The PDK used here is IHP SG13G2 with a modified .lib file: the timing, capacitance and power values were changed, while the .lef, .gds and wire RC files are unchanged. All results below are for the modified .lib, and differ from what the original PDK gives.

--- config.mk ---
export PLATFORM = ihp-sg13g2
export DESIGN_NAME = pc_sequencer
export DESIGN_NICKNAME = d
export VERILOG_FILES = /design/src/rtl/pc_seq_pkg.sv /design/src/rtl/pc_increment.sv /design/src/rtl/pc_sequencer.sv
export SDC_FILE = /design/constraint.sdc
export NUM_CORES = 1
export LEC_CHECK = 0
export ABC_AREA = 0
export ABC_CLOCK_PERIOD_IN_PS = 2800
export BUFFER_PORTS_ARGS = -buffer_cell sg13g2_buf_2
export CAP_MARGIN = 20
export CORE_MARGIN = 24
export CORE_UTILIZATION = 48
export CTS_CLUSTER_SIZE = 6
export DETAILED_ROUTE_END_ITERATION = 6
export GPL_TIMING_DRIVEN = 1
export LIB_FILES = /design/modified/sg13g2_stdcell_typ_1p20V_25C.lib
export PLACE_DENSITY = 0.88
export SETUP_SLACK_MARGIN = 0.4
export SYNTH_ARGS = -nofsm -noshare
export SYNTH_HDL_FRONTEND = slang
export SYNTH_SLANG_ARGS = --single-unit
export TNS_END_PERCENT = 30
--- constraint.sdc ---
create_clock -name clk -period 2.8 [get_ports clk]
set_clock_uncertainty 0.05 [all_clocks]
set_input_delay 0.7 -clock clk [delete_from_list [all_inputs] [get_ports clk]]
set_output_delay 0.7 -clock clk [all_outputs]
set_load 0.02 [all_outputs]
--- src/rtl/pc_seq_pkg.sv ---
// Shared types and parameter defaults for the program-counter sequencer.
package pc_seq_pkg;

  localparam int unsigned PC_W_DEFAULT     = 10;
  localparam int unsigned OFF_W_DEFAULT    = 9;
  localparam int unsigned RESET_PC_DEFAULT = 0;

  // Instruction sequencing states
  typedef enum logic [1:0] {
    StIdle,
    StFetch,
    StExec,
    StHalt
  } seq_state_e;

endpackage

--- src/rtl/pc_increment.sv ---
// Program counter +1 path; wraps modulo 2^WIDTH.
module pc_increment #(
  parameter int unsigned WIDTH = 10
) (
  input  logic [WIDTH-1:0] value,
  output logic [WIDTH-1:0] incremented
);

  // Plain increment, carry out discarded so the PC wraps
  always_comb begin
    incremented = value + WIDTH'(1);
  end

endmodule

--- src/rtl/pc_sequencer.sv ---
// Program counter owner and fetch/execute sequencer for the 9-bit CPU.
// Optional retire counter output enabled by defining PC_SEQ_RETIRE_COUNT_EN.
module pc_sequencer
  import pc_seq_pkg::*;
#(
  parameter int unsigned     PC_W     = PC_W_DEFAULT,
  parameter int unsigned     OFF_W    = OFF_W_DEFAULT,
  parameter logic [PC_W-1:0] RESET_PC = PC_W'(RESET_PC_DEFAULT)
) (
  input  logic             clk,
  input  logic             rst_n,
  input  logic             start,
  output logic             imem_req,
  output logic [PC_W-1:0]  imem_addr,
  input  logic             imem_ack,
  output logic             ir_valid,
  input  logic             stall,
  input  logic             halt_i,
  input  logic             br_en,
  input  logic             br_abs,
  input  logic [OFF_W-1:0] br_off,
  input  logic [PC_W-1:0]  br_target,
  output logic [PC_W-1:0]  pc,
`ifdef PC_SEQ_RETIRE_COUNT_EN
  output logic [15:0]      retire_cnt,
`endif
  output logic             halted
);

  seq_state_e      state_q, state_d;
  logic [PC_W-1:0] pc_q, pc_d;
  logic [PC_W-1:0] pc_inc;
  logic [PC_W-1:0] off_ext;
  logic [PC_W-1:0] pc_rel;

  pc_increment #(
    .WIDTH(PC_W)
  ) u_pc_increment (
    .value       (pc_q),
    .incremented (pc_inc)
  );

  // Sign-extend the branch offset so the add wraps in both directions
  always_comb begin
    off_ext = PC_W'($signed(br_off));
    pc_rel  = pc_q + off_ext;
  end

  // State and PC registers
  always_ff @(posedge clk or negedge rst_n) begin
    if (!rst_n) begin
      state_q <= StIdle;
      pc_q    <= RESET_PC;
    end else begin
      state_q <= state_d;
      pc_q    <= pc_d;
    end
  end

  // Next state and next PC; in EXEC halt beats stall, stall beats branch
  always_comb begin
    state_d = state_q;
    pc_d    = pc_q;
    unique case (state_q)
      StIdle: begin
        if (start) state_d = StFetch;
      end
      StFetch: begin
        if (imem_ack) state_d = StExec;
      end
      StExec: begin
        if (halt_i) begin
          state_d = StHalt;
        end else if (!stall) begin
          state_d = StFetch;
          if (br_en && br_abs) begin
            pc_d = br_target;
          end else if (br_en) begin
            pc_d = pc_rel;
          end else begin
            pc_d = pc_inc;
          end
        end
      end
      StHalt: begin
        if (start) begin
          state_d = StFetch;
          pc_d    = RESET_PC;
        end
      end
      default: state_d = StIdle;
    endcase
  end

  // Moore outputs decoded from the state register
  always_comb begin
    imem_req  = (state_q == StFetch);
    ir_valid  = (state_q == StExec);
    halted    = (state_q == StHalt);
    imem_addr = pc_q;
    pc        = pc_q;
  end

`ifdef PC_SEQ_RETIRE_COUNT_EN
  logic [15:0] retire_q;

  // Count instructions that leave EXEC for the next fetch; cleared on restart
  always_ff @(posedge clk or negedge rst_n) begin
    if (!rst_n) begin
      retire_q <= '0;
    end else if (state_q == StHalt && start) begin
      retire_q <= '0;
    end else if (state_q == StExec && !halt_i && !stall) begin
      retire_q <= retire_q + 16'd1;
    end
  end

  assign retire_cnt = retire_q;
`endif

endmodule

--- ihp-sg13g2_excerpts/config.mk ---
# From ihp-sg13g2/config.mk (excerpt)
# The design's config.mk overrides what is set with ?=.
export DONT_USE_CELLS += \
sg13g2_lgcp_1 \
sg13g2_sighold \
sg13g2_slgcp_1 \
sg13g2_dfrbp_2
export IO_PLACER_V ?= Metal2
export IO_PLACER_H ?= Metal3
export CORE_MARGIN ?= 17.5
export PLACE_DENSITY ?= 0.65
export MIN_ROUTING_LAYER    ?= Metal2
export MAX_ROUTING_LAYER    ?= Metal5
--- ihp-sg13g2_excerpts/tech.lef ---
# From ihp-sg13g2/lef/sg13g2_tech.lef (excerpt)
LAYER Metal1
  TYPE ROUTING ;
  DIRECTION HORIZONTAL ;
  PITCH 0.42 ;
  WIDTH 0.16 ;
END Metal1
LAYER Metal2
  TYPE ROUTING ;
  DIRECTION VERTICAL ;
  PITCH 0.48 ;
  WIDTH 0.20 ;
END Metal2
LAYER Metal3
  TYPE ROUTING ;
  DIRECTION HORIZONTAL ;
  PITCH 0.42 ;
  WIDTH 0.20 ;
END Metal3
LAYER Metal4
  TYPE ROUTING ;
  DIRECTION VERTICAL ;
  PITCH 0.48 ;
  WIDTH 0.20 ;
END Metal4
LAYER Metal5
  TYPE ROUTING ;
  DIRECTION HORIZONTAL ;
  PITCH 0.42 ;
  WIDTH 0.20 ;
END Metal5
# From ihp-sg13g2/lef/sg13g2_stdcell.lef (excerpt)
SITE CoreSite
  CLASS CORE ;
  SIZE 0.48 BY 3.78 ;
END CoreSite
--- ihp-sg13g2_excerpts/setRC.tcl ---
# From ihp-sg13g2/setRC.tcl (excerpt)
# kohm/um and pF/um, for estimates until the routed wires are extracted.
set_layer_rc -layer Metal2 -resistance 2.53519E-03 -capacitance 1.69121E-04
set_layer_rc -layer Metal3 -resistance 1.54329E-03 -capacitance 1.82832E-04
set_layer_rc -layer Metal4 -resistance 6.31424E-04 -capacitance 1.66454E-04
set_layer_rc -layer Metal5 -resistance 6.84051E-04 -capacitance 8.57431E-05
set_wire_rc -signal -resistance 2.07259E-03 -capacitance 1.73072E-04
set_wire_rc -clock -resistance 2.48603E-03 -capacitance 1.44812E-04
--- ihp-sg13g2_excerpts/modified/cells.lib ---
/* Modified .lib (not the original IHP SG13G2 values) */
/* Excerpt of the modified library that the flow read. Cells: for some kinds of gate, the type with
   the most total area after synthesis of run 1. It also covers part of the worst setup path after
   synthesis of run 1. Some of that path's arcs have their delay table, with only the index points
   near the path's slews and loads. Of an arc's conditions, only those that set its delay on the
   path are kept. Further tables are examples, with their first few index points only. Everything
   else is left out. */
/* /design/modified/sg13g2_stdcell_typ_1p20V_25C.lib (modified) */
library (sg13g2_stdcell_typ_1p20V_25C) {
  delay_model : table_lookup;
  capacitive_load_unit (1,pf);
  leakage_power_unit : "1pW";
  time_unit : "1ns";
  voltage_unit : "1V";
  nom_voltage : 1.2;
  power_lut_template (POWER_7x7ds1) {
    variable_1 : input_transition_time;
    variable_2 : total_output_net_capacitance;
  }
  lu_table_template (TIMING_DELAY_7x7ds1) {
    variable_1 : input_net_transition;
    variable_2 : total_output_net_capacitance;
  }
  power_lut_template (passive_POWER_7x1ds1) {
    variable_1 : input_transition_time;
  }
  cell (sg13g2_a221oi_1) {
    area : 14.5152;
    cell_leakage_power : 303.084;
    pin (Y) {
      direction : "output";
      function : "!((A1*A2)+(B1*B2)+C1)";
    }
    pin (A1) {
      direction : "input";
      capacitance : 0.00355986;
    }
    pin (A2) {
      direction : "input";
      capacitance : 0.00360296;
    }
    pin (B1) {
      direction : "input";
      capacitance : 0.00350944;
    }
    pin (B2) {
      direction : "input";
      capacitance : 0.00362471;
    }
    pin (C1) {
      direction : "input";
      capacitance : 0.00342708;
    }
  }
  cell (sg13g2_a22oi_1) {
    area : 10.8486;
    pin (Y) {
      direction : "output";
      function : "!((A1*A2)+(B1*B2))";
      timing () {
        related_pin : "B1";
        timing_sense : negative_unate;
        timing_type : combinational;
        when : "(A1 * !A2)";
        cell_rise (TIMING_DELAY_7x7ds1) {
          index_1 ("0.0966, 0.174");
          index_2 ("0.001, 0.0234");
          values ( \
            "0.149785, 0.385138", \
            "0.185455, 0.443974" \
          );
        }
      }
    }
    pin (A1) {
      direction : "input";
      capacitance : 0.00372433;
    }
    pin (A2) {
      direction : "input";
      capacitance : 0.00371483;
    }
    pin (B1) {
      direction : "input";
      capacitance : 0.00364544;
    }
    pin (B2) {
      direction : "input";
      capacitance : 0.00361847;
    }
  }
  cell (sg13g2_and2_1) {
    area : 9.072;
    cell_leakage_power : 224.304;
    pin (X) {
      direction : "output";
      function : "(A*B)";
      timing () {
        related_pin : "A";
        timing_sense : positive_unate;
        timing_type : combinational;
        cell_rise (TIMING_DELAY_7x7ds1) {
          index_1 ("0.0186, 0.0966, 0.174");
          index_2 ("0.001, 0.0234, 0.039");
          values ( \
            "0.0875127, 0.178308, 0.235996", \
            "0.130003, 0.222083, 0.279671", \
            "0.157887, 0.251057, 0.308943" \
          );
        }
      }
    }
    pin (A) {
      direction : "input";
      capacitance : 0.0021866;
    }
    pin (B) {
      direction : "input";
      capacitance : 0.00218106;
    }
  }
  cell (sg13g2_buf_1) {
    area : 7.2576;
    cell_leakage_power : 294.546;
    pin (X) {
      direction : "output";
      function : "A";
      timing () {
        related_pin : "A";
        timing_sense : positive_unate;
        timing_type : combinational;
        cell_rise (TIMING_DELAY_7x7ds1) {
          index_1 ("0.0186, 0.0966, 0.174");
          index_2 ("0.001, 0.0234, 0.039");
          values ( \
            "0.053677, 0.12454, 0.171602", \
            "0.0896122, 0.161166, 0.208305", \
            "0.112091, 0.184441, 0.23149" \
          );
        }
      }
    }
    pin (A) {
      direction : "input";
      capacitance : 0.00276134;
    }
  }
  cell (sg13g2_dfrbpq_1) {
    area : 48.9888;
    cell_leakage_power : 827.036;
    pin (Q) {
      direction : "output";
      function : "IQ";
      timing () {
        related_pin : "CLK";
        timing_sense : non_unate;
        timing_type : rising_edge;
        cell_rise (TIMING_DELAY_7x7ds1) {
          index_1 ("0.0186, 0.0966, 0.174");
          index_2 ("0.001, 0.0234, 0.039");
          values ( \
            "0.193827, 0.274729, 0.328441", \
            "0.240415, 0.32203, 0.375886", \
            "0.272244, 0.35371, 0.407552" \
          );
        }
      }
    }
    pin (CLK) {
      direction : "input";
      capacitance : 0.00282507;
      internal_power () {
        rise_power (passive_POWER_7x1ds1) {
          index_1 ("0.0186, 0.0966");
          values ( \
            "0.00983165, 0.00948784" \
          );
        }
      }
    }
    pin (D) {
      direction : "input";
      capacitance : 0.00144801;
    }
    pin (RESET_B) {
      direction : "input";
      capacitance : 0.00518839;
    }
    ff (IQ,IQN) {
      clear : "RESET_B'";
      clocked_on : "CLK";
      next_state : "D";
    }
  }
  cell (sg13g2_inv_1) {
    area : 5.4432;
    cell_leakage_power : 102.065;
    pin (Y) {
      direction : "output";
      function : "!(A)";
      timing () {
        related_pin : "A";
        timing_sense : negative_unate;
        timing_type : combinational;
        cell_rise (TIMING_DELAY_7x7ds1) {
          index_1 ("0.0186, 0.0966, 0.174");
          index_2 ("0.001, 0.0234, 0.039");
          values ( \
            "0.03496, 0.144325, 0.217833", \
            "0.0677168, 0.216544, 0.292981", \
            "0.0840808, 0.273751, 0.359103" \
          );
        }
      }
    }
    pin (A) {
      direction : "input";
      capacitance : 0.00252336;
    }
  }
  cell (sg13g2_mux2_1) {
    area : 18.144;
    cell_leakage_power : 541.946;
    pin (X) {
      direction : "output";
      function : "(!S*A0)+(S*A1)";
      timing () {
        related_pin : "A0";
        timing_sense : positive_unate;
        timing_type : combinational;
        cell_rise (TIMING_DELAY_7x7ds1) {
          index_1 ("0.0186, 0.0966, 0.174");
          index_2 ("0.001, 0.0234, 0.039");
          values ( \
            "0.102647, 0.1944, 0.252074", \
            "0.148788, 0.240974, 0.298773", \
            "0.180187, 0.273533, 0.331518" \
          );
        }
      }
    }
    pin (A0) {
      direction : "input";
      capacitance : 0.00258591;
    }
    pin (A1) {
      direction : "input";
      capacitance : 0.00268269;
    }
    pin (S) {
      direction : "input";
      capacitance : 0.00469679;
    }
  }
  cell (sg13g2_nand2_1) {
    area : 7.2576;
    cell_leakage_power : 197.427;
    pin (Y) {
      direction : "output";
      function : "!(A*B)";
    }
    pin (A) {
      direction : "input";
      capacitance : 0.0034054;
    }
    pin (B) {
      direction : "input";
      capacitance : 0.00351418;
    }
  }
  cell (sg13g2_nand2b_2) {
    area : 14.5152;
    pin (Y) {
      direction : "output";
      function : "!(!A_N*B)";
      timing () {
        related_pin : "A_N";
        timing_sense : positive_unate;
        timing_type : combinational;
        cell_fall (TIMING_DELAY_7x7ds1) {
          index_1 ("0.0186, 0.0966");
          index_2 ("0.001, 0.0468");
          values ( \
            "0.144005, 0.321878", \
            "0.209282, 0.387539" \
          );
        }
      }
    }
    pin (A_N) {
      direction : "input";
      capacitance : 0.00259562;
    }
    pin (B) {
      direction : "input";
      capacitance : 0.00662648;
    }
  }
  cell (sg13g2_nand3b_1) {
    area : 12.7008;
    pin (Y) {
      direction : "output";
      function : "!(!A_N*B*C)";
      timing () {
        related_pin : "A_N";
        timing_sense : positive_unate;
        timing_type : combinational;
        cell_rise (TIMING_DELAY_7x7ds1) {
          index_1 ("0.174, 0.3294");
          index_2 ("0.001, 0.0234, 0.039");
          values ( \
            "0.187387, 0.299677, 0.374124", \
            "0.239068, 0.354044, 0.427825" \
          );
        }
      }
    }
    pin (A_N) {
      direction : "input";
      capacitance : 0.00262262;
    }
    pin (B) {
      direction : "input";
      capacitance : 0.00350825;
    }
    pin (C) {
      direction : "input";
      capacitance : 0.00352801;
    }
  }
  cell (sg13g2_nand4_1) {
    area : 10.8864;
    pin (Y) {
      direction : "output";
      function : "!(A*B*C*D)";
      timing () {
        related_pin : "C";
        timing_sense : negative_unate;
        timing_type : combinational;
        cell_fall (TIMING_DELAY_7x7ds1) {
          index_1 ("0.0186, 0.0966");
          index_2 ("0.001, 0.0234");
          values ( \
            "0.135414, 0.439665", \
            "0.179276, 0.490944" \
          );
        }
      }
    }
    pin (A) {
      direction : "input";
      capacitance : 0.00338782;
    }
    pin (B) {
      direction : "input";
      capacitance : 0.0035522;
    }
    pin (C) {
      direction : "input";
      capacitance : 0.0035743;
    }
    pin (D) {
      direction : "input";
      capacitance : 0.00353922;
    }
  }
  cell (sg13g2_nor2_1) {
    area : 7.2576;
    cell_leakage_power : 155.896;
    pin (Y) {
      direction : "output";
      function : "!(A+B)";
      internal_power () {
        related_pin : "B";
        rise_power (POWER_7x7ds1) {
          index_1 ("0.0186, 0.0966, 0.174");
          index_2 ("0.001, 0.0234");
          values ( \
            "0.00148145, 0.00175854", \
            "0.00142613, 0.00159055", \
            "0.00152832, 0.00157588" \
          );
        }
      }
    }
    pin (A) {
      direction : "input";
      capacitance : 0.0035576;
    }
    pin (B) {
      direction : "input";
      capacitance : 0.0034153;
    }
  }
  cell (sg13g2_nor2_2) {
    area : 10.8864;
    pin (Y) {
      direction : "output";
      function : "!(A+B)";
      timing () {
        related_pin : "A";
        timing_sense : negative_unate;
        timing_type : combinational;
        cell_fall (TIMING_DELAY_7x7ds1) {
          index_1 ("0.174, 0.3294, 0.6408");
          index_2 ("0.001, 0.0234, 0.039");
          values ( \
            "0.107882, 0.204837, 0.251512", \
            "0.140467, 0.27452, 0.336419", \
            "0.184271, 0.373652, 0.461112" \
          );
        }
      }
    }
    pin (A) {
      direction : "input";
      capacitance : 0.00678988;
    }
    pin (B) {
      direction : "input";
      capacitance : 0.00655705;
    }
  }
  cell (sg13g2_o21ai_1) {
    area : 9.072;
    cell_leakage_power : 246.948;
    pin (Y) {
      direction : "output";
      function : "!((A1+A2)*B1)";
      timing () {
        related_pin : "A2";
        timing_sense : negative_unate;
        timing_type : combinational;
        cell_fall (TIMING_DELAY_7x7ds1) {
          index_1 ("0.0966, 0.174");
          index_2 ("0.001, 0.0234, 0.039");
          values ( \
            "0.0688222, 0.185615, 0.257133", \
            "0.0827984, 0.217417, 0.292325" \
          );
        }
      }
      internal_power () {
        related_pin : "B1";
        rise_power (POWER_7x7ds1) {
          index_1 ("0.0186, 0.0966, 0.174");
          index_2 ("0.001, 0.0234, 0.039");
          values ( \
            "0.001519, 0.00197964, 0.0019728", \
            "0.00138144, 0.00176794, 0.00180289", \
            "0.00151444, 0.00163819, 0.00176049" \
          );
        }
      }
    }
    pin (A1) {
      direction : "input";
      capacitance : 0.00333783;
    }
    pin (A2) {
      direction : "input";
      capacitance : 0.00330719;
    }
    pin (B1) {
      direction : "input";
      capacitance : 0.00317753;
    }
  }
  cell (sg13g2_or2_1) {
    area : 9.072;
    cell_leakage_power : 184.981;
    pin (X) {
      direction : "output";
      function : "(A+B)";
      timing () {
        related_pin : "A";
        timing_sense : positive_unate;
        timing_type : combinational;
        cell_rise (TIMING_DELAY_7x7ds1) {
          index_1 ("0.0186, 0.0966");
          index_2 ("0.001, 0.0234, 0.039");
          values ( \
            "0.0755314, 0.163937, 0.222137", \
            "0.125331, 0.214438, 0.272709" \
          );
        }
      }
    }
    pin (A) {
      direction : "input";
      capacitance : 0.00222187;
    }
    pin (B) {
      direction : "input";
      capacitance : 0.00206741;
    }
  }
  cell (sg13g2_xnor2_1) {
    area : 14.5152;
    cell_leakage_power : 346.685;
    pin (Y) {
      direction : "output";
      function : "!(A^B)";
      timing () {
        related_pin : "A";
        timing_sense : non_unate;
        timing_type : combinational;
        cell_rise (TIMING_DELAY_7x7ds1) {
          index_1 ("0.0186, 0.0966, 0.174");
          index_2 ("0.001, 0.0234");
          values ( \
            "0.0587478, 0.201328", \
            "0.0884928, 0.23607", \
            "0.106971, 0.266076" \
          );
        }
      }
    }
    pin (A) {
      direction : "input";
      capacitance : 0.00522826;
    }
    pin (B) {
      direction : "input";
      capacitance : 0.00473213;
    }
  }
}
(results with the modified .lib)
Word-level counts from Yosys, hierarchy flattened. Index checks and enable logic that the tools add are counted.

Input port bits: 27. Word-level logic and storage cells: 30. Bits in registers: 12. Output and inout port bits: 23.

Add/sub/neg operators: 2. Eq/ne operators: 9. Reductions and logical operators: 6. Mux-type cells: 11.

Operators by type and width (count): two-way mux 10 bit (5); case mux 10 bit (2 select lines) (1); adder 10 x 1 -> 10 bit, second input constant (1); adder 10 bit (1); two-way mux 2 bit (4); inequality test 2 bit, second input constant (3); case mux 2 bit (3 select lines) (1); == test 2 bit, second input constant (2); inequality test 2 x 1 -> 1 bit, second input constant (2); AND reduction 4 bit (1); inequality test 3 x 2 -> 1 bit, second input constant (1); AND reduction 3 bit (1); == test 2 x 1 -> 1 bit, second input constant (1); logical NOT 2 bit (1); nonzero test 2 bit (1); OR reduction 2 bit (1); logical AND 1 bit (1).

Depth between registers and ports, before layout. Gate-level depths: netlist of run 1.

Word-level depth: 6. Depth in mapped cells: 9. Mapped depth without buffers: 8.

By module. A second synthesis of run 1 with hierarchy kept.

Cell total of the unflattened synthesis: 200. Area total of the unflattened synthesis: 2391.2 sq um.

Modules (own cells, without submodules): pc_sequencer (cells each 178, instances 1, sequential area each 587.9 sq um, area each 2149.9 sq um); pc_increment (cells each 22, instances 1, sequential area each 0.0 sq um, area each 241.3 sq um).

Worst setup path after synthesis of run 1. No wires, ideal clock.

Kind: input -> register. Start point: input br_off[0]. End point: register pc_q[7], in the netlist imem_addr[7]. Stages on the path: 8. Data required time: 2.587 ns. Arrival time: 2.519 ns. Setup slack: 0.068 ns. Buffers on the path: 0. Library setup time: 0.163 ns. Cells stage by stage: nand2b_2 -> a221oi_1 -> nor2_2 -> a22oi_1 -> nand3b_1 -> nand4_1 -> a22oi_1 -> o21ai_1.

Cells in the longest elaborated chain, start to end: 6.

RTL lines: from (decl) (RTL line pc_sequencer.sv:21) `input logic [OFF_W-1:0] br_off,`; adder 10 bit (RTL line pc_sequencer.sv:46) `pc_rel = pc_q + off_ext;`; two-way mux 10 bit (RTL line pc_sequencer.sv:78) `end else if (br_en) begin`; two-way mux 10 bit (RTL line pc_sequencer.sv:76) `if (br_en && br_abs) begin`; two-way mux 10 bit (RTL line pc_sequencer.sv:74) `end else if (!stall) begin`; two-way mux 10 bit (RTL line pc_sequencer.sv:72) `if (halt_i) begin`; case mux 10 bit (2 select lines) (RTL line pc_sequencer.sv:64) `unique case (state_q)`; to (signal assigned) (RTL line pc_sequencer.sv:56) `pc_q <= pc_d;`; to (decl) (RTL line pc_sequencer.sv:31) `logic [PC_W-1:0] pc_q, pc_d;`.

No other way between the ends. The select of a mux whose other input is x is not followed. A chain may end at the register's enable or synchronous reset.

Worst setup path after layout of run 1.
Start point: input br_off[0]. End point: register pc_q[9], in the netlist imem_addr[9].

The elaborated chain is that of the path after synthesis.

The excerpt's cells in the synthesized netlist of run 1.
Cells by type: dfrbpq_1 (count 12, total area 587.9 sq um); o21ai_1 (count 22, total area 199.6 sq um); nor2_1 (count 20, total area 145.2 sq um); nand2_1 (count 17, total area 123.4 sq um); a221oi_1 (count 8, total area 116.1 sq um); a22oi_1 (count 10, total area 108.5 sq um); mux2_1 (count 5, total area 90.7 sq um); buf_1 (count 12, total area 87.1 sq um); and2_1 (count 9, total area 81.6 sq um); xnor2_1 (count 5, total area 72.6 sq um); inv_1 (count 9, total area 49.0 sq um); nand4_1 (count 4, total area 43.5 sq um); nand3b_1 (count 3, total area 38.1 sq um); or2_1 (count 4, total area 36.3 sq um); nand2b_2 (count 1, total area 14.5 sq um); nor2_2 (count 1, total area 10.9 sq um); types not in the excerpt (13) (count 59, total area 620.5 sq um); all cells (count 201, total area 2425.5 sq um).

Slew, load and delay along the worst setup path after synthesis of run 1. No wires, ideal clock.

Kind: input -> register. Arrival at the input port: 0.7000 ns.

Arc by arc: nand2b_2 (timing arc A_N to Y, transitions fall to fall, input transition 0.0000 ns, load 0.0072 pF, cell delay 0.1525 ns); a221oi_1 (timing arc A2 to Y, transitions fall to rise, input transition 0.0639 ns, load 0.0102 pF, cell delay 0.3731 ns); nor2_2 (timing arc A to Y, transitions rise to fall, input transition 0.3345 ns, load 0.0175 pF, cell delay 0.2406 ns); a22oi_1 (timing arc B2 to Y, transitions fall to rise, input transition 0.1688 ns, load 0.0134 pF, cell delay 0.3064 ns); nand3b_1 (timing arc A_N to Y, transitions rise to rise, input transition 0.2727 ns, load 0.0059 pF, cell delay 0.2452 ns); nand4_1 (timing arc C to Y, transitions rise to fall, input transition 0.0937 ns, load 0.0035 pF, cell delay 0.2122 ns); a22oi_1 (timing arc B1 to Y, transitions fall to rise, input transition 0.1598 ns, load 0.0035 pF, cell delay 0.2072 ns); o21ai_1 (timing arc A2 to Y, transitions rise to fall, input transition 0.1558 ns, load 0.0015 pF, cell delay 0.0822 ns).

Arrival time: 2.5194 ns. Data required time: 2.5872 ns. Setup slack: 0.0678 ns.

(results with the modified .lib)
==> results of run 1 <==
[sequential cells by signal (all words and copies together) (netlist names)]
register   flops
imem_addr     10
state_q        2
[how the worst min path moves through the flow]
stage | start | end | slack (ns)
floorplan | state_q[1] | state_q[1] | 0.36
global placement | state_q[1] | state_q[1] | 0.40
detailed placement | state_q[1] | state_q[1] | 0.40
CTS | state_q[1] | state_q[1] | 0.43
global route | state_q[1] | state_q[1] | 0.46
finish | state_q[1] | state_q[1] | 0.42
[power groups by stage]
| stage | sequential (mW) | clock, mW | combinational (mW) |
|---|---|---|---|
| after floorplan | 0.406 | 0 | 0.368 |
| after global placement | 0.380 | 0 | 0.593 |
| after detailed placement | 0.384 | 0 | 0.608 |
| after CTS | 0.381 | 0.0783 | 0.621 |
| after global routing | 0.395 | 0.0842 | 0.698 |
| final | 0.381 | 0.0784 | 0.628 |
[layout make-up]
cell class	count	area [sq um]
Clock buffer	3	43.5
Fill cell	275	1730
Inverter	9	50.8
Multi-Input combinational cell	161	1630
Sequential cell	12	588
Timing Repair Buffer	90	795
[per-layer routing]
metal	routed length (microns)	up-vias	track usage [%]
Metal2	3160	716	15.5
Metal1	-	864	-
Metal5	40	-	0
Metal4	330	4	0.201
Metal3	2680	61	9.26
[what timing repair did]
| action | 4_1_cts | 5_1_grt |
|---|---|---|
| endpoints found under the hold margin | 0 | 0 |
| setup buffers | 5 | 3 |
| pin swaps | 4 | 14 |
| resized for setup | 0 | 9 |
| endpoints found under the setup margin | 6 | 6 |
[worst max-delay path: stages]
cell	delay, ns
buf_16	0.06
nand2b_2	0.18
a221oi_1	0.30
buf_1	0.15
buf_1	0.09
o21ai_1	0.13
a221oi_1	0.29
a21o_1	0.25
mux2_1	0.25
or4_1	0.22
nand3_1	0.07
[metrics by stage]
step / hold slack (ns) / utilization, % / instance area (sq um) / setup TNS, ns / power, mW
after detailed placement: 0.397 / 60.9 / 2940 / -0.104 / 0.992
after floorplan: 0.356 / - / 2430 / 0 / 0.774
after CTS: 0.427 / 62.6 / 3020 / 0 / 1.08
final: 0.419 / 64.2 / 3100 / 0 / 1.09
after global placement: 0.400 / 60.9 / 2940 / 0 / 0.973
after global routing: 0.459 / 64.2 / 3100 / -0.0459 / 1.18
[cell families (layout without fill, tap and decap cells)]
family / Yosys count / after routing / synth area share, %
buffers and inverters: 28 / 102 / 9.13
DFF: 12 / 12 / 24.2
and+or+nand+nor: 93 / 93 / 34.2
AOI/OAI and AO/OA: 54 / 54 / 23.3
xor gates and xnor gates: 9 / 9 / 5.39
muxes: 5 / 5 / 3.74
[cell usage in the layout, fill, tap and decap left out, types with 2 or more instances in the layout]
| cell | instances |
|---|---|
| nor3_1 | 6 |
| or2_1 | 4 |
| a221oi_1 | 8 |
| and2_1 | 7 |
| nor2_1 | 20 |
| nand2_1 | 17 |
| a21oi_1 | 10 |
| xnor2_1 | 5 |
| a21o_1 | 4 |
| buf_4 | 5 |
| buf_2 | 49 |
| o21ai_1 | 22 |
| inv_1 | 8 |
| a22oi_1 | 10 |
| nand4_1 | 4 |
| nand3b_1 | 3 |
| dfrbpq_1 | 12 |
| and3_1 | 2 |
| xor2_1 | 4 |
| or4_1 | 2 |
| nand3_1 | 13 |
| buf_1 | 38 |
| and2_2 | 2 |
| mux2_1 | 5 |
| nor2b_1 | 5 |
| nand2b_1 | 3 |
==> results.sh, run 1 <==
export IMPL_max_freq_mhz=368
export IMPL_path_class="input port to register"
export IMPL_drv_slew=0
export IMPL_crit_path_start="br_off[0]"
export IMPL_fin_crit_ns=2.72
export IMPL_clockBufferDepth=2
export IMPL_finalNonFillerCells=275
export IMPL_grt_pass1_vias=1598
export IMPL_grt_use_total_pct=6.04
export IMPL_gp_congestion=0.528
export IMPL_row_count=18
export IMPL_slew_headroom_pct=87.4
export IMPL_coreArea_sq_um=4830
export IMPL_wirelength_mm=6.21
export IMPL_layout_nets=304
export IMPL_endpoint_kind="register"
export IMPL_htreeDepth=1
export IMPL_rsz0062_at_grt="true"
export IMPL_r2r_slack_ns=0.26
export IMPL_yosysTopAreaCell="dfrbpq_1"
export IMPL_critPathMaxFanout=4
export IMPL_cp_arrival_ns=2.70
export IMPL_worst_slack_ns=0.0796
export IMPL_intPower_uw=568
export IMPL_r2r_end="imem_addr[9]"
export IMPL_p_switching_uw=519
export IMPL_tightest_slew_ns=0.315
export IMPL_drt_pass1_iterations=4
export IMPL_fp_dieH_microns=119
export IMPL_clock_latency_ns=0.20
export IMPL_grt_first_pass_wirelength_mm=9.76
export IMPL_area_growth_pct=28.0
export IMPL_drive_gt1_share_pct=22.2
export IMPL_seq_area_frac_synth_pct=24.2
export IMPL_clkPwrFrac_pct=7.2
export IMPL_yosys_top_cells_area="dfrbpq_1, o21ai_1, nor2_1"
export IMPL_period_share_pct=97.2
export IMPL_synth_most_common_cell="o21ai_1"
export IMPL_crit_required_ns=2.78
export IMPL_yosysWarnings=1
export IMPL_nWellTaps=0
export IMPL_synth_commonest_cells="o21ai_1, nor2_1, nand2_1"
export IMPL_setup_viol=0
export IMPL_routed_via_count=1645
export IMPL_cp_start_kind="input port"
export IMPL_p_comb_share_pct=57.7
export IMPL_cts_tree="done"
export IMPL_max_cap_viol_count=0
export IMPL_avgViaCountPerCell=5.98
export IMPL_initial_core_util_pct=50.2
export IMPL_synth_area_sq_um=2430
export IMPL_drv_fanout=0
export IMPL_die_x_microns=119
export IMPL_hpwlAfterDp_mm=5.06
export IMPL_synthCells=201
export IMPL_cts_hold_repair_buffers=0
export IMPL_synth_main_ff_cell="dfrbpq_1"
export IMPL_clock_sinks=12
export IMPL_hp_class="register to register"
export IMPL_syn_area_per_cell_sq_um=12.1
export IMPL_worstReg2RegStart="imem_addr[1]"
export IMPL_crit_end="imem_addr[9]"
export IMPL_pwr_share_seq_pct=35.1
export IMPL_finalHoldViolCount=0
export IMPL_overflow=0
export IMPL_pin_count=50
export IMPL_design_die_area_sq_um=14200
export IMPL_ys_seq_elements=12
export IMPL_ant_nets=0
export IMPL_antenna_found_initial=0
export IMPL_switching_share_pct=47.7
export IMPL_synth_top_area_share_pct=24.2
export IMPL_dp_worst_setup_slack_ns=-0.0993
export IMPL_status="completed"
export IMPL_ir_drop_v=0.00315
export IMPL_ff2ff_path_depth=10
export IMPL_wire_per_inst_microns=22.6
export IMPL_io_buffers=49
export IMPL_cts_buffers=3
export IMPL_power_density_nw_per_um2=350
export IMPL_syn_nets=228
export IMPL_n_antenna_cell=0
export IMPL_cts_clk_slew_worst_paths_ns=0.05
export IMPL_p_leak_nw=238
export IMPL_min_path_cells=1
export IMPL_cts_root_buf="buf_4"
export IMPL_grt_start_max_net_pins=9
export IMPL_drtIter0Drc=104
export IMPL_dp_cells=264
export IMPL_synthDistinctLibCells=29
export IMPL_drc=0
(Power assumes the default switching activity.)
==> run 2: changes to the inputs <==
- SETUP_SLACK_MARGIN: 0.4 -> 0.05
(results with the modified .lib)
==> run 2 against run 1 <==
Clock-buffer cell count unchanged. Largest power group unchanged. Via count decreased by 0.36%. Non-clock buffer count decreased by 1. First-iteration DRC count increased by 18%. Die area unchanged. Routed wire length increased by 2.3%.
==> results.sh, run 2 (synthesized netlist as in run 1, its figures left out) <==
export IMPL_status="completed"
export IMPL_area_growth_pct=27.4
export IMPL_crit_path_start="br_off[0]"
export IMPL_cp_start_kind="input port"
export IMPL_metal4_usage_pct=0
export IMPL_top_usage_layer="Metal2"
export IMPL_max_freq_mhz=358
export IMPL_multiInputGateArea_sq_um=1620
export IMPL_gp_congestion=0.531
export IMPL_drtIter0Drc=123
export IMPL_drv_slew=0
export IMPL_drv_fanout=0
export IMPL_fp_dieH_microns=119
export IMPL_tns_ns=0
export IMPL_final_cell_mix="buf_2, buf_1, o21ai_1"
export IMPL_cp_cell_sequence="buf_16 > nand2b_2 > a221oi_1 > buf_2 > o21ai_1 > a221oi_1 > a21o_1 > mux2_1 > or4_1 > nand3_1"
export IMPL_use_metal2_pct=15.6
export IMPL_ir_drop_v=0.00417
export IMPL_hpwlAfterDp_mm=5.22
export IMPL_finalHoldViolCount=0
export IMPL_wirelength_mm=6.35
export IMPL_hold_path_startpoint="state_q[1]"
export IMPL_path_class="input port to register"
export IMPL_n_antenna_cell=0
export IMPL_cts_tree="done"
export IMPL_initial_core_util_pct=50.2
export IMPL_coreArea_sq_um=4830
export IMPL_pin_count=50
export IMPL_routed_via_count=1639
export IMPL_cts_root_buf="buf_4"
export IMPL_critPathMaxFanout=4
export IMPL_grt_first_pass_wirelength_mm=9.89
export IMPL_cts_hold_repair_buffers=0
export IMPL_slew_headroom_pct=84.4
export IMPL_drt_pass1_iterations=4
export IMPL_clockBufferDepth=2
export IMPL_wire_per_inst_microns=23.2
export IMPL_design_die_area_sq_um=14200
export IMPL_htreeDepth=1
export IMPL_fin_crit_ns=2.79
export IMPL_clock_latency_ns=0.19
export IMPL_crit_slowest_cell="a221oi_1"
export IMPL_avgViaCountPerCell=5.98
export IMPL_nWellTaps=0
export IMPL_endpoint_kind="register"
export IMPL_regArea_sq_um=588
export IMPL_cp_arrival_ns=2.77
export IMPL_drc=0
export IMPL_setup_viol=0
export IMPL_hp_class="register to register"
export IMPL_antenna_found_initial=0
export IMPL_ant_nets=0
export IMPL_n_fill_cell=295
export IMPL_grtUsagemetal3_pct=9.33
export IMPL_grt_start_max_net_pins=9
export IMPL_finalPower_mw=1.08
export IMPL_period_share_pct=99.8
export IMPL_grt_use_total_pct=6.05
export IMPL_critPathMostFrequentCell="a221oi_1"
export IMPL_overflow=0
export IMPL_io_buffers=49
export IMPL_max_cap_viol_count=0
export IMPL_cpPeakStageDelay_ns=0.32
export IMPL_tightest_slew_ns=0.392
export IMPL_rsz0062_at_grt="true"
export IMPL_die_x_microns=119
export IMPL_largest_reg_flops=10
export IMPL_power_density_nw_per_um2=351
export IMPL_layout_cells_most_common="buf_2"
export IMPL_layout_nets=303
export IMPL_p_leak_nw=236
export IMPL_worstReg2RegStart="imem_addr[4]"
export IMPL_grt_pass1_vias=1576
export IMPL_cts_buffers=3
export IMPL_cts_clk_slew_worst_paths_ns=0.05
export IMPL_clock_sinks=12
export IMPL_row_count=18
export IMPL_crit_required_ns=2.78
export IMPL_drive_gt1_share_pct=21.5
==> run 2: cell types whose count changed in the layout (fill, tap and decap cells not counted), sizes merged <==
cell	delta
buf	-1
==> run 2: repair_timing <==
| item | 4_1_cts | 5_1_grt |
|---|---|---|
| pin swaps | 1 | 9 |
| setup buffers | 1 | 2 |
| resized for setup | 0 | 5 |
| cloned | 0 | 0 |
| endpoints found under the setup margin | 2 | 3 |
==> run 2: path summary, 6_finish.rpt <==
check	to	slack [ns]	depth (start not counted)
min in group asynchronous	state_q[0]	0.73	1
worst max register to register	imem_addr[9]	0.11	10
max in group asynchronous	imem_addr[4]	1.65	2
worst max-delay path	imem_addr[9]	0.007	10
worst min register to register	state_q[1]	0.40	1
worst min-delay path	state_q[1]	0.40	1
==> run 2: layout make-up <==
type | count | share of cell area (%)
inverters | 9 | 1.58
repair buffers | 89 | 25.7
clock buffers | 3 | 1.41
flip-flops and latches | 12 | 19.0
multi-input cells | 161 | 52.3
==> run 2: per-stage QoR <==
step	hold slack (ns)	setup WS, ns	area (sq um)	utilization [%]	instances
6_report	0.403	0.00686	3090	64.0	274
3_5_place_dp	0.384	-0.167	2970	61.5	268
2_1_floorplan	0.356	0.0678	2430	-	201
3_3_place_gp	0.387	-0.00769	2970	61.5	268
5_1_grt	0.432	-0.0707	3090	64.0	274
4_1_cts	0.403	0.0790	3020	62.6	272
==> run 2: worst max-delay path, delay by kind of cell <==
kind	cells	cell delay [ns]
muxes	1	0.27
AOI/OAI and AO/OA	4	1.01
and+or+nand+nor	3	0.57
buffers and inverters	2	0.22
==> run 2: layer usage <==
metal	up-vias	wire length [microns]
Metal5	-	0
Metal4	0	233
Metal3	54	2780
Metal2	723	3330
Metal1	862	-
==> run 2: power by group <==
group	switching (mW)	internal, mW	total, mW
Sequential	0.0853	0.303	0.388
Clock	0.0391	0.0363	0.0755
Combinational	0.394	0.227	0.621
Total	0.518	0.566	1.08
==> run 3: changes to the inputs <==
- CORE_UTILIZATION: 48 -> 45
- PLACE_DENSITY: 0.88 -> 0.84
(results with the modified .lib)
==> run 3 against run 2 <==
Worst hold slack improved by 0.017 ns. Setup slack gained 0.11 ns. Core utilization decreased by 0.77 points. Die area is 4.0% higher. Maximum frequency up 4.2%. Clock-buffer cell count did not move. Power grew 0.82%. Combinational power is 1% higher. Critical path type unchanged.
==> results.sh, run 3 (synthesized netlist as in run 1, its figures left out) <==
export IMPL_status="completed"
export IMPL_n_fill_cell=292
export IMPL_crit_required_ns=2.78
export IMPL_wirelength_mm=6.50
export IMPL_finalNonFillerCells=277
export IMPL_area_growth_pct=29.3
export IMPL_clock_sinks=12
export IMPL_setup_viol=0
export IMPL_fin_crit_ns=2.68
export IMPL_path_class="input port to register"
export IMPL_crit_slowest_cell="a221oi_1"
export IMPL_row_count=18
export IMPL_cts_root_buf="buf_4"
export IMPL_n_antenna_cell=0
export IMPL_overflow=0
export IMPL_grt_first_pass_wirelength_mm=9.83
export IMPL_cts_clk_slew_worst_paths_ns=0.05
export IMPL_worst_path_buf_inv=3
export IMPL_htreeDepth=1
export IMPL_drive_gt1_share_pct=22.0
export IMPL_endpoint_kind="register"
export IMPL_tns_ns=0
export IMPL_grt_pass1_vias=1632
export IMPL_drtIter0Drc=134
export IMPL_tightest_slew_ns=0.345
export IMPL_slew_headroom_pct=86.2
export IMPL_largest_reg_flops=10
export IMPL_hpwlAfterDp_mm=5.16
export IMPL_period_share_pct=95.7
export IMPL_finalHoldViolCount=0
export IMPL_power_density_nw_per_um2=349
export IMPL_antenna_found_initial=0
export IMPL_cp_cell_sequence="buf_16 > nand2b_2 > a221oi_1 > buf_1 > o21ai_1 > buf_2 > a221oi_1 > a21o_1 > mux2_1 > or4_1 > nand3_1"
export IMPL_drv_slew=0
export IMPL_metal4_length_microns=228
export IMPL_clock_latency_ns=0.19
export IMPL_hp_class="register to register"
export IMPL_die_x_microns=121
export IMPL_p_leak_nw=252
export IMPL_dp_cells=270
export IMPL_wire_per_inst_microns=23.4
export IMPL_drt_pass1_iterations=5
export IMPL_grt_use_total_pct=5.84
export IMPL_routed_top_layer="Metal4"
export IMPL_cp_start_kind="input port"
export IMPL_layout_nets=306
export IMPL_route_metal3_wl_mm=2.78
export IMPL_fp_dieH_microns=121
export IMPL_routed_via_count=1685
export IMPL_cp_arrival_ns=2.66
export IMPL_clockBufferDepth=2
export IMPL_nWellTaps=0
export IMPL_cts_buffers=3
export IMPL_ant_nets=0
export IMPL_wl_metal2_mm=3.49
export IMPL_regArea_sq_um=588
export IMPL_pin_count=50
export IMPL_io_buffers=49
export IMPL_drv_fanout=0
export IMPL_coreArea_sq_um=4960
export IMPL_max_cap_viol_count=0
export IMPL_cts_tree="done"
export IMPL_layout_cells_most_common="buf_2"
export IMPL_cpPeakStageDelay_ns=0.32
export IMPL_critPathMostFrequentCell="a221oi_1"
export IMPL_crit_family="compound AO/OA/AOI/OAI gates"
export IMPL_ir_drop_v=0.00237
export IMPL_critPathMaxFanout=4
export IMPL_final_cell_mix="buf_2, buf_1, o21ai_1"
export IMPL_max_freq_mhz=373
export IMPL_avgViaCountPerCell=6.08
export IMPL_drc=0
export IMPL_grt_start_max_net_pins=9
export IMPL_cts_hold_repair_buffers=0
export IMPL_design_die_area_sq_um=14700
export IMPL_gp_congestion=0.511
export IMPL_initial_core_util_pct=48.9
export IMPL_multiInputGateArea_sq_um=1620
[run 3: per-stage QoR]
stage	util (%)	hold slack, ns	total power [mW]	worst slack, ns	instance area, sq um
CTS	61.1	0.415	1.08	0.0646	3030
global placement	60.2	0.391	0.985	0.00602	2990
finish	63.2	0.421	1.09	0.120	3140
global route	63.2	0.451	1.18	-0.0412	3140
detailed placement	60.2	0.395	0.999	-0.145	2990
floorplan	-	0.356	0.774	0.0678	2430
[run 3: timing repair]
action,4_1_cts,5_1_grt
setup buffers,0,4
endpoints found under the setup margin,0,4
gates resized for setup,0,9
[run 3: final timing paths]
kind	startpoint	end	slack, ns	depth (start not counted)
max	br_off[0]	imem_addr[9]	0.12	11
min	state_q[1]	state_q[1]	0.42	1
max reg2reg	imem_addr[0]	imem_addr[9]	0.31	11
min reg2reg	state_q[1]	state_q[1]	0.42	1
max in group asynchronous	rst_n	imem_addr[1]	1.64	2
min in group asynchronous	rst_n	state_q[0]	0.70	1
[run 3: final cells by class]
cell class / count / area share (%)
Clock buffer: 3 / 1.39
Multi-Input combinational cell: 161 / 51.6
Sequential cell: 12 / 18.7
Inverter: 9 / 1.74
Timing Repair Buffer: 92 / 26.5
[run 3: layer usage]
metal | vias to the layer above | track usage (%)
Metal5 | - | 0
Metal4 | 0 | 0
Metal3 | 59 | 9.16
Metal2 | 758 | 14.9
Metal1 | 868 | -
[run 3: power breakdown]
group / internal, mW / switching, mW / total (mW)
logic: 0.230 / 0.398 / 0.627
registers: 0.303 / 0.0864 / 0.389
clock network: 0.0364 / 0.0406 / 0.0772
[run 3: worst reg2reg max path, stage delays in order, from the launching register on]
cell	delay, ns
dfrbpq_1	0.30
buf_1	0.18
and4_1	0.27
a221oi_1	0.15
buf_1	0.13
o21ai_1	0.11
buf_2	0.13
nand4_1	0.19
a21o_1	0.30
mux2_1	0.22
nand3_1	0.16
nand3_1	0.13
